### config.mk
export PLATFORM = asap7
export DESIGN_NAME = pc_fetch_ctrl
export DESIGN_NICKNAME = d
export VERILOG_FILES = /design/src/rtl/pc_fetch_ctrl.sv
export SDC_FILE = /design/constraint.sdc
export NUM_CORES = 1
export LEC_CHECK = 0
export BUFFER_PORTS_ARGS = -buffer_cell BUFx2_ASAP7_75t_R
export CAP_MARGIN = 10
export CORE_ASPECT_RATIO = 1.75
export CORE_UTILIZATION = 30
export CORNER = BC
export CTS_CLUSTER_DIAMETER = 25
export CTS_CLUSTER_SIZE = 30
export DETAILED_ROUTE_END_ITERATION = 12
export HOLD_SLACK_MARGIN = 8.0
export SYNTH_ARGS = -nofsm -noshare
export SYNTH_HDL_FRONTEND = slang
export SYNTH_SLANG_ARGS = --single-unit
### constraint.sdc
# times in ps, capacitances in fF
create_clock -name clock -period 1410 [get_ports clock]
set_input_delay 423 -clock clock [delete_from_list [all_inputs] [get_ports clock]]
set_output_delay 423 -clock clock [all_outputs]
set_load 1 [all_outputs]
### src/rtl/pc_fetch_ctrl.sv
// Program counter and instruction-fetch sequencer: IDLE -> FETCH -> EXEC with
// branch/jump/trap redirects, deferred trap redirects during a fetch, and alignment checks.
module pc_fetch_ctrl #(
    parameter int unsigned     XLEN         = 32,
    parameter logic [XLEN-1:0] RESET_VECTOR = '0,
    parameter int unsigned     ALIGN_BITS   = 2
) (
    input  logic            clock,
    input  logic            reset,
    output logic            imem_req,
    output logic [XLEN-1:0] imem_addr,
    input  logic            imem_ack,
    output logic            instr_valid,
    input  logic            stall,
    input  logic [XLEN-1:0] generated_immediate,
    input  logic            branch_decision,
    input  logic            pc_add_write_value,
    input  logic [XLEN-1:0] pc_write_value,
    input  logic            auipc_in,
    input  logic            trap_valid,
    input  logic [XLEN-1:0] trap_vector,
    output logic [XLEN-1:0] pc_out,
    output logic [XLEN-1:0] pc_add_out,
    output logic            misaligned
);

    localparam int unsigned     INSTR_BYTES = 4;
    localparam logic [XLEN-1:0] ALIGN_MASK  = (XLEN'(1) << ALIGN_BITS) - XLEN'(1);

    typedef enum logic [1:0] {IDLE, FETCH, EXEC} state_t;

    state_t          state_q, state_d;
    logic [XLEN-1:0] pc_q, pc_d;
    logic            pending_q, pending_d;
    logic [XLEN-1:0] pend_tgt_q, pend_tgt_d;
    logic            misaligned_q, misaligned_d;

    logic [XLEN-1:0] seq_c, branch_tgt_c, jump_tgt_c, redirect_tgt_c;

    assign seq_c        = pc_q + XLEN'(INSTR_BYTES);
    assign branch_tgt_c = pc_q + (generated_immediate << 1);
    assign jump_tgt_c   = pc_write_value + generated_immediate;
    assign pc_add_out   = auipc_in ? jump_tgt_c : seq_c;

    // Jump outranks branch; the selected target is the one alignment-checked.
    assign redirect_tgt_c = pc_add_write_value ? jump_tgt_c : branch_tgt_c;

    always_ff @(posedge clock or negedge reset) begin
        if (!reset) begin
            state_q      <= IDLE;
            pc_q         <= RESET_VECTOR;
            pending_q    <= 1'b0;
            pend_tgt_q   <= '0;
            misaligned_q <= 1'b0;
        end else begin
            state_q      <= state_d;
            pc_q         <= pc_d;
            pending_q    <= pending_d;
            pend_tgt_q   <= pend_tgt_d;
            misaligned_q <= misaligned_d;
        end
    end

    always_comb begin
        state_d      = state_q;
        pc_d         = pc_q;
        pending_d    = pending_q;
        pend_tgt_d   = pend_tgt_q;
        misaligned_d = 1'b0;
        unique case (state_q)
            IDLE: state_d = FETCH;
            FETCH: begin
                // A trap on the ack edge counts as pending and wins over the older target.
                if (imem_ack) begin
                    if (trap_valid || pending_q) begin
                        pc_d      = trap_valid ? trap_vector : pend_tgt_q;
                        pending_d = 1'b0;
                    end else begin
                        state_d = EXEC;
                    end
                end else if (trap_valid) begin
                    pending_d  = 1'b1;
                    pend_tgt_d = trap_vector;
                end
            end
            EXEC: begin
                if (trap_valid) begin
                    pc_d    = trap_vector;
                    state_d = FETCH;
                end else if (!stall) begin
                    state_d = FETCH;
                    if (pc_add_write_value || branch_decision) begin
                        if ((redirect_tgt_c & ALIGN_MASK) != '0) begin
                            pc_d         = trap_vector;
                            misaligned_d = 1'b1;
                        end else begin
                            pc_d = redirect_tgt_c;
                        end
                    end else begin
                        pc_d = seq_c;
                    end
                end
            end
            default: state_d = IDLE;
        endcase
    end

    assign pc_out      = pc_q;
    assign imem_addr   = pc_q;
    assign imem_req    = (state_q == FETCH);
    assign instr_valid = (state_q == EXEC);
    assign misaligned  = misaligned_q;

endmodule
==> flow_summary.toml, run 1 <==
[timing]
rsz0062_at_grt = "false"
setup_viol = 0
final-hold-violation-count = 0
fmax_ghz = 0.879
finalClockSkew_ps = 2.61
worst_pin_slew_ps = 266
final_max_slew_viol_count = 0
period_needed_ps = 1137
relSlewSlack = 0.170
fin_ws_ps = 273
setup_tns_ps = 0
timing.final.crit_share = 0.807

[die]
io_pins = 203
die_w_um = 18.6
coreArea_um2 = 477
die-area_um2 = 577
fp.dieH_um = 31.0
start_util = 0.303
rows = 107

[clock_tree]
cts_buffer_depth = 2
cts.clk_slew.worst_paths_ps = 12
cts_hold_buffers = 0
cts_tree = "done"
cts-root-buf = "BUFx8"
cts_setup_buffers = 0
cts_inserted_buffers = 9
ctsHtreeMaxLevel = 3
cts.repair.resized = 0
clk_latency_ps = 42
cts_sinks = 68

[global_routing]
grt_pass1_vias = 11400
gr-total-overflow = 0
grt_max_degree = 69
grt.total_usage = 0.0987
grt_pass1_wl_mm = 6.92

[yosys]
synth-xor-area-share = 0.150
synth_cell_types = 40
syn_area_um2 = 145
yosysMostFrequentCell = "AO21x1"
synth_flop_cell = "DFFASRHQNx1"
synth_compound_area_frac = 0.303
synth_area_per_cell_um2 = 0.119
netlist_instances = 1211
synth.ff_latch_count = 68
synth.area.top_cells = "DFFASRHQNx1 (18%), AO21x1 (8.5%), AND2x2 (7.7%)"
synthTopCellsByCount = "AO21x1 (140), AND2x2 (128), BUFx2 (102)"
yosys.area_share.simple = 0.243
synth-adder-area-share = 0.0491
ys_seq_area_frac = 0.178
async_reset_ff_frac = 1.00
yosys.area.top_type = "DFFASRHQNx1"
synth_top_area_share = 0.178
synth_comb_area_leader = "compound AO/OA/AOI/OAI gates"
yosysWarnings = 1

[worst_setup_path]
crit_arrival_ps = 715
crit_cells = 14
cp-startpoint = "generated_immediate[0]"
setup.worst_path.start_class = "input port"
r2r_cells = 9
crit_family = "compound AO/OA/AOI/OAI gates"
crit_path_end = "pc_add_out[28]"
worstReg2RegStart = "imem_addr[1]"
rr_endpoint = "imem_addr[27]"
crit_chain = "BUFx2, AND2x2, FAx1, INVx1, OA22x2, AO221x1, OA211x2, OR3x1, AO221x1, AO21x1, XNOR2x2, NAND2x1, OA21x2, BUFx2"
crit_required_ps = 987
crit_type = "input port to output port"
ff2ff_setup_slack_ps = 1045
cp_num_buf_inv = 3
critPathMaxStageDelay_ps = 33
slowest_stage = "AO221x1"
endpoint_kind = "output port"
cp_max_fo = 8

[pwr]
p_sw_frac = 0.426
power_density_nw_per_um2 = 4910
pwr-share-comb = 0.714
clockPowerShare = 0.086
switchingPower_mw = 0.342
leakagePower_nw = 100
intPower_mw = 0.460
power_frac_seq = 0.200
power_mw = 0.802
irDropWorstVdd_mv = 1.67

[drt]
postRouteAntennaNets = 0
drcViolationCount = 0
drt_iter0_markers = 203
wl_per_cell_um = 3.00
first_pass_iters = 4
drt-total-wl_mm = 4.82
via_count = 12400
avgViaCountPerCell = 7.72

[place]
dp_slack_ps = 275
hpwlAfterDp_mm = 3.97
numPortBuffers = 202
place.gp.congestion = 0.585

[flow_run]
drv_cap = 0

[final_layout]
drive_gt1_frac = 0.491
layout.nets = 1495
syn2layout_area_growth_pct = 13.0
diodes = 0

[min_path]
hold_class = "flop to flop"

[status]
run_status = "finished, final reports clean"
[final cells by class]
class	count	area [µm²]
Clock inverter	3	0.248
Fill cell	2453	314
Tie cell	68	2.97
Multi-Input combinational cell	962	108
Inverter	77	3.37
Timing Repair Buffer	203	14.8
Sequential cell	68	25.8
Clock buffer	12	2.06
Tap cell	214	6.24
[layer usage]
layer | up-vias | wire, µm | GRT usage
M6 | 0 | 0 | 0
M5 | 2 | 300 | 0.0412
M4 | 135 | 408 | 0.0233
M7 | - | 0 | 0
M1 | 4520 | - | -
M2 | 7004 | 1460 | 0.180
M3 | 753 | 2650 | 0.230
[through the flow]
step / hold slack (ps) / utilization / cells / cell area, µm²
CTS: 46.5 / 0.342 / 1607 / 163
global placement: 45.4 / 0.337 / 1592 / 161
detailed placement: 45.8 / 0.337 / 1592 / 161
floorplan: 42.7 / - / 1278 / 147
global route: 47.8 / 0.342 / 1607 / 163
finish: 46.0 / 0.342 / 1607 / 163
[flip-flops by register name, indices dropped and copies added, names as in the netlist]
signal / cells
misaligned: 1
state_q: 2
pending_q: 1
pend_tgt_q: 32
imem_addr: 32
[how the worst min path moves through the flow]
stage | to | cells past startpoint | slack, ps | from
finish | pending_q | 1 | 46 | pending_q
global route | pending_q | 1 | 48 | pending_q
CTS | pending_q | 1 | 47 | pending_q
detailed placement | pending_q | 1 | 46 | pending_q
global placement | pending_q | 1 | 45 | pending_q
floorplan | pending_q | 1 | 43 | pending_q
[worst reg2reg max path, stage delays in order (launching register included)]
cell         delay (ps)
DFFASRHQNx1          53
XNOR2x2              27
OR3x1                53
AND3x1               69
AO21x1               53
NAND2x1              10
OA211x2              31
OA21x2               16
OA211x2              28
AOI221x1             11
[placed cells by master (no fill, tap or decap), types with 3 or more instances in the layout]
master / instances
BUFx2: 203
AO21x1: 140
AND2x2: 128
INVx1: 77
NOR2x1: 71
XNOR2x2: 68
DFFASRHQNx1: 68
TIEHIx1: 68
XOR2x2: 65
OA211x2: 51
MAJx2: 51
OR3x1: 49
NAND2x1: 48
OA21x2: 44
AO221x1: 43
OR2x2: 37
AND3x1: 31
OAI21x1: 22
AOI21x1: 19
AND4x1: 15
AO22x1: 13
AOI22x1: 10
BUFx8: 10
OR4x1: 8
OA31x2: 6
AOI221x1: 6
AOI211x1: 5
AO32x1: 5
OA22x2: 5
AO31x2: 3
AO211x2: 3
AO222x2: 3
[cells by family after synthesis]
logic type / after synthesis
AND/OR/NAND/NOR: 394
AO/OA/AOI/OAI: 380
buffers and inverters: 180
XOR/XNOR: 135
flip-flops: 68
adder cells (fa/ha/maj): 53
other: 1
[power by group through the flow]
stage	Sequential, mW	Combinational (mW)	Clock (mW)
after global placement	0.161	0.569	0
final	0.160	0.573	0.0688
after detailed placement	0.162	0.571	0
after global routing	0.163	0.594	0.0710
after CTS	0.160	0.573	0.0687
after floorplan	0.141	0.486	0
Power figures use the tool's default switching activity.
==> run 2, diff against run 1 <==
--- a/config.mk
+++ b/config.mk
@@ -5,6 +5,7 @@
 export SDC_FILE = /design/constraint.sdc
 export NUM_CORES = 1
 export LEC_CHECK = 0
+export ABC_AREA = 1
 export BUFFER_PORTS_ARGS = -buffer_cell BUFx2_ASAP7_75t_R
 export CAP_MARGIN = 10
 export CORE_ASPECT_RATIO = 1.75
==> constraint.sdc (replaced) <==
# times in ps, capacitances in fF
create_clock -name clock -period 1090 [get_ports clock]
set_input_delay 327 -clock clock [delete_from_list [all_inputs] [get_ports clock]]
set_output_delay 327 -clock clock [all_outputs]
set_load 1 [all_outputs]
==> flow_summary.toml, run 2 <==
[timing]
rsz0062_at_grt = "false"
final_max_slew_viol_count = 0
timing.final.crit_share = 0.824
relSlewSlack = 0.364
setup_tns_ps = 0
setup_viol = 0
final-hold-violation-count = 0
finalClockSkew_ps = 3.48
period_needed_ps = 898
fmax_ghz = 1.11
fin_ws_ps = 192
worst_pin_slew_ps = 203

[pwr]
clockPowerShare = 0.102
switchingPower_mw = 0.631
leakagePower_nw = 119
intPower_mw = 0.668
pwr-share-comb = 0.718
power_frac_seq = 0.180
p_sw_frac = 0.486
power_density_nw_per_um2 = 6500
irDropWorstVdd_mv = 1.32
power_mw = 1.30

[yosys]
synth.ff_latch_count = 68
yosysWarnings = 1
async_reset_ff_frac = 1.00
synth.area.top_cells = "DFFASRHQNx1 (14%), AOI21x1 (12%), OAI21x1 (10%)"
yosysMostFrequentCell = "INVx1"
netlist_instances = 1635
yosys.area.top_type = "DFFASRHQNx1"
syn_area_um2 = 179
ys_seq_area_frac = 0.144
synth_area_per_cell_um2 = 0.109
synth_cell_types = 41
synth_top_area_share = 0.144
synthTopCellsByCount = "INVx1 (212), NAND2x1 (193), NOR2x1 (190)"
synth_flop_cell = "DFFASRHQNx1"

[worst_setup_path]
rr_endpoint = "imem_addr[1]"
worstReg2RegStart = "state_q[0]"
setup.worst_path.start_class = "input port"
slowest_stage = "XOR2x2"
cpMostUsedCell = "NAND2x1"
cp-startpoint = "generated_immediate[0]"
ff2ff_setup_slack_ps = 667
crit_arrival_ps = 571
crit_type = "input port to output port"
crit_path_end = "pc_add_out[26]"
cp_max_fo = 4
crit_chain = "BUFx2, NAND2x1, INVx1, FAx1, INVx1, NAND3x1, AOI21x1, AO21x1, NAND2x1, NAND2x1, XOR2x2, AND2x2, AOI21x1, BUFx2"
endpoint_kind = "output port"
critPathMaxStageDelay_ps = 28
r2r_cells = 10
crit_required_ps = 763

[clock_tree]
cts-root-buf = "BUFx8"
cts_tree = "done"
clk_latency_ps = 47
cts.clk_slew.worst_paths_ps = 8
cts_sinks = 68
cts_hold_buffers = 0
cts_setup_buffers = 0
cts.repair.resized = 0
ctsHtreeMaxLevel = 3
cts_buffer_depth = 2
cts_inserted_buffers = 9

[die]
start_util = 0.302
rows = 119
io_pins = 203
die-area_um2 = 701
die_w_um = 20.4
fp.dieH_um = 34.3
coreArea_um2 = 592

[global_routing]
grt_pass1_vias = 13800
grt_max_degree = 60
grt.total_usage = 0.0948
grt_pass1_wl_mm = 8.03
gr-total-overflow = 0

[drt]
drt_iter0_markers = 171
wl_per_cell_um = 2.69
avgViaCountPerCell = 7.04
via_count = 14600
postRouteAntennaNets = 0
drcViolationCount = 0
first_pass_iters = 4
drt-total-wl_mm = 5.56

[place]
hpwlAfterDp_mm = 4.91
dp_slack_ps = 192
numPortBuffers = 202
place.gp.congestion = 0.605
post_dp_cell_area_um2 = 196

[final_layout]
drive_gt1_frac = 0.312
mostFrequentLayoutCell = "INVx1"
diodes = 0
layout.nets = 1932
fin_util = 0.338
num-fill-cells = 3073
final_cell_area_um2 = 200
syn2layout_area_growth_pct = 12.0
final_cell_mix = "INVx1 (212), BUFx2 (203), NAND2x1 (193)"

[status]
run_status = "finished, final reports clean"

[min_path]
hold_class = "flop to flop"

[flow_run]
drv_cap = 0
==> run 2: area by class of cell <==
type                       count  area, µm²  area share
clock buffer                  13       3.40      0.0170
clock inverter                 3      0.219     0.00109
inverter                     224       10.0      0.0502
multi-input combinational   1246        135       0.676
sequential                    68       25.8       0.129
tap                          238       6.94      0.0347
tie                           68       2.97      0.0149
timing repair buffer         209       15.3      0.0767
==> run 2: worst min-delay path by stage <==
stage	end	depth (start not counted)	from	slack, ps
after CTS	pend_tgt_q[31]	1	pend_tgt_q[31]	39
final	pend_tgt_q[5]	1	pend_tgt_q[5]	39
after detailed placement	pend_tgt_q[31]	1	pend_tgt_q[31]	39
after global routing	pend_tgt_q[5]	1	pend_tgt_q[5]	40
after global placement	pend_tgt_q[2]	1	pend_tgt_q[2]	38
after floorplan	pend_tgt_q[11]	1	pend_tgt_q[11]	38
==> run 2: cell families (layout without fill, tap and decap cells) <==
kind of cell	count (synthesis)	in the layout	synth area share
flops	68	68	0.144
buf+inv	320	449	0.0979
other cells	1	68	0.000245
xor+xnor	141	141	0.127
simple gates	587	587	0.303
compound gates	499	499	0.313
fa+ha+maj	19	19	0.0148
==> run 2: power by group through the flow <==
stage / Sequential, mW / Combinational (mW) / Clock [mW]
2_1_floorplan: 0.208 / 0.811 / 0
3_3_place_gp: 0.233 / 0.927 / 0
3_5_place_dp: 0.235 / 0.930 / 0
4_1_cts: 0.233 / 0.933 / 0.134
5_1_grt: 0.238 / 0.971 / 0.137
6_report: 0.234 / 0.934 / 0.132
==> run 2: routing by layer <==
metal,wire (µm),vias up,GRT usage,part of all wire
M7,0,-,0,0
M6,0,0,0,0
M5,229,2,0.0284,0.041
M4,411,148,0.0218,0.074
M3,3110,755,0.224,0.56
M2,1810,8110,0.179,0.33
M1,-,5547,-,-
==> run 2: critical path: cells and delay by family <==
| family | cells | cell delay (ps) |
|---|---|---|
| and+or+nand+nor | 5 | 75 |
| buffers and inverters | 4 | 61 |
| AOI/OAI and AO/OA | 3 | 52 |
| xor gates and xnor gates | 1 | 28 |
| adders and majority gates | 1 | 23 |
==> run 2: stage by stage <==
step | instances | hold WS (ps)
final | 2069 | 38.9
after floorplan | 1702 | 37.6
after global placement | 2053 | 38.5
after global routing | 2069 | 40.2
after detailed placement | 2053 | 39.0
after CTS | 2069 | 39.2
==> run 3, diff against run 2 <==
==> constraint.sdc (replaced) <==
# times in ps, capacitances in fF
create_clock -name clock -period 830 [get_ports clock]
set_input_delay 249 -clock clock [delete_from_list [all_inputs] [get_ports clock]]
set_output_delay 249 -clock clock [all_outputs]
set_load 1 [all_outputs]
==> flow_summary.toml, run 3 (synthesis results as in run 2) <==
[status]
run_status = "finished, final reports clean"

[worst_setup_path]
critPathMaxStageDelay_ps = 29
cp_max_fo = 4
crit_family = "simple AND/OR/NAND/NOR gates"
endpoint_kind = "output port"
rr_endpoint = "imem_addr[4]"
slowest_stage = "AO21x1"
r2r_cells = 11
setup.worst_path.start_class = "input port"
worstReg2RegStart = "state_q[0]"
crit_chain = "BUFx2, NAND2x1, INVx1, FAx1, INVx1, NAND3x1, AOI21x1, AO21x1, NAND2x1, NAND2x1, XOR2x2, AND2x2, AOI21x1, BUFx2"
crit_required_ps = 581
ff2ff_setup_slack_ps = 403
cpMostUsedCell = "NAND2x1"
crit_arrival_ps = 495
cp_num_buf_inv = 4
crit_type = "input port to output port"

[timing]
final-hold-violation-count = 0
relSlewSlack = 0.336
worst_pin_slew_ps = 213
timing.final.crit_share = 0.896
fmax_ghz = 1.34
period_needed_ps = 744
setup_viol = 0
rsz0062_at_grt = "false"
final_max_slew_viol_count = 0
setup_tns_ps = 0
finalClockSkew_ps = 4.01

[drt]
drt_iter0_markers = 155
drcViolationCount = 0
first_pass_iters = 4
postRouteAntennaNets = 0
wl_per_cell_um = 2.67
drt-total-wl_mm = 5.54
avgViaCountPerCell = 6.97
via_count = 14500

[final_layout]
layout.nets = 1936
multiInputGateArea_um2 = 135
final-instance-count-excl-fill = 2073
num-fill-cells = 3013
final_cell_mix = "INVx1 (212), BUFx2 (204), NAND2x1 (193)"
diodes = 0
mostFrequentLayoutCell = "INVx1"
drive_gt1_frac = 0.314
final_cell_area_um2 = 200
regArea_um2 = 25.8
syn2layout_area_growth_pct = 12.1

[pwr]
leakagePower_nw = 120
power_density_nw_per_um2 = 8500
irDropWorstVdd_mv = 2.07

[min_path]
hold_path_end = "pend_tgt_q[2]"
hold_class = "flop to flop"
min_from = "pend_tgt_q[2]"
hold_depth = 1

[clock_tree]
cts_setup_buffers = 0
ctsHtreeMaxLevel = 3
cts.clk_slew.worst_paths_ps = 9
cts_buffer_depth = 2
cts_inserted_buffers = 9
cts-root-buf = "BUFx8"
cts.repair.resized = 0
clk_latency_ps = 47
cts_tree = "done"
cts_sinks = 68
cts_hold_buffers = 0

[global_routing]
grt_pass1_vias = 13700
gr-total-overflow = 0
grt_max_degree = 60
grt.total_usage = 0.0943
grt_pass1_wl_mm = 7.97

[die]
die_w_um = 20.4
rows = 119
start_util = 0.302
io_pins = 203
die-area_um2 = 701
fp.dieH_um = 34.3
coreArea_um2 = 592

[place]
dp_cells = 2057
post_dp_cell_area_um2 = 197
hpwlAfterDp_mm = 4.90
numPortBuffers = 202
place.gp.congestion = 0.600

[flow_run]
drv_cap = 0
-- run 3: cell count changes in the layout (fill, tap and decap cells not counted), sizes merged --
cell / delta
BUF: +4
-- run 3: how the worst max path moves through the flow --
stage,cells after the start,slack (ps),start,endpoint
final,14,86,generated_immediate[0],pc_add_out[26]
after global routing,14,78,generated_immediate[0],pc_add_out[26]
after CTS,14,89,generated_immediate[0],pc_add_out[20]
after detailed placement,14,89,generated_immediate[0],pc_add_out[20]
after global placement,14,88,generated_immediate[0],pc_add_out[20]
after floorplan,12,149,generated_immediate[0],pc_add_out[20]
-- run 3: routing by layer --
layer / global-route usage / share of wire / wire length (µm)
M6: 0 / 0 / 0
M7: 0.00165 / 0.0020 / 11
M5: 0.0309 / 0.044 / 245
M2: 0.174 / 0.32 / 1760
M4: 0.0242 / 0.082 / 454
M3: 0.222 / 0.55 / 3070
-- run 3: power by group --
group	total [mW]	leakage (nW)	internal, mW	switching [mW]
clock network	0.169	3.39	0.111	0.0580
logic	1.23	108	0.541	0.684
registers	0.307	8.17	0.220	0.0866
total	1.70	120	0.873	0.829
-- run 3: metrics by stage --
step	utilization	hold WS [ps]	power [mW]	setup slack (ps)
after CTS	0.338	39.4	1.70	88.5
final	0.338	38.9	1.70	86.1
after global routing	0.338	40.5	1.76	78.3
after detailed placement	0.332	39.2	1.53	89.3
after floorplan	-	37.6	1.34	149
after global placement	0.332	38.4	1.52	88.3
-- run 3: cell type report --
cell class / instances / area share
timing repair buffer: 213 / 0.0784
tie: 68 / 0.0149
clock inverter: 3 / 0.00117
tap: 238 / 0.0347
multi-input combinational: 1246 / 0.676
sequential: 68 / 0.129
inverter: 224 / 0.0502
clock buffer: 13 / 0.0165
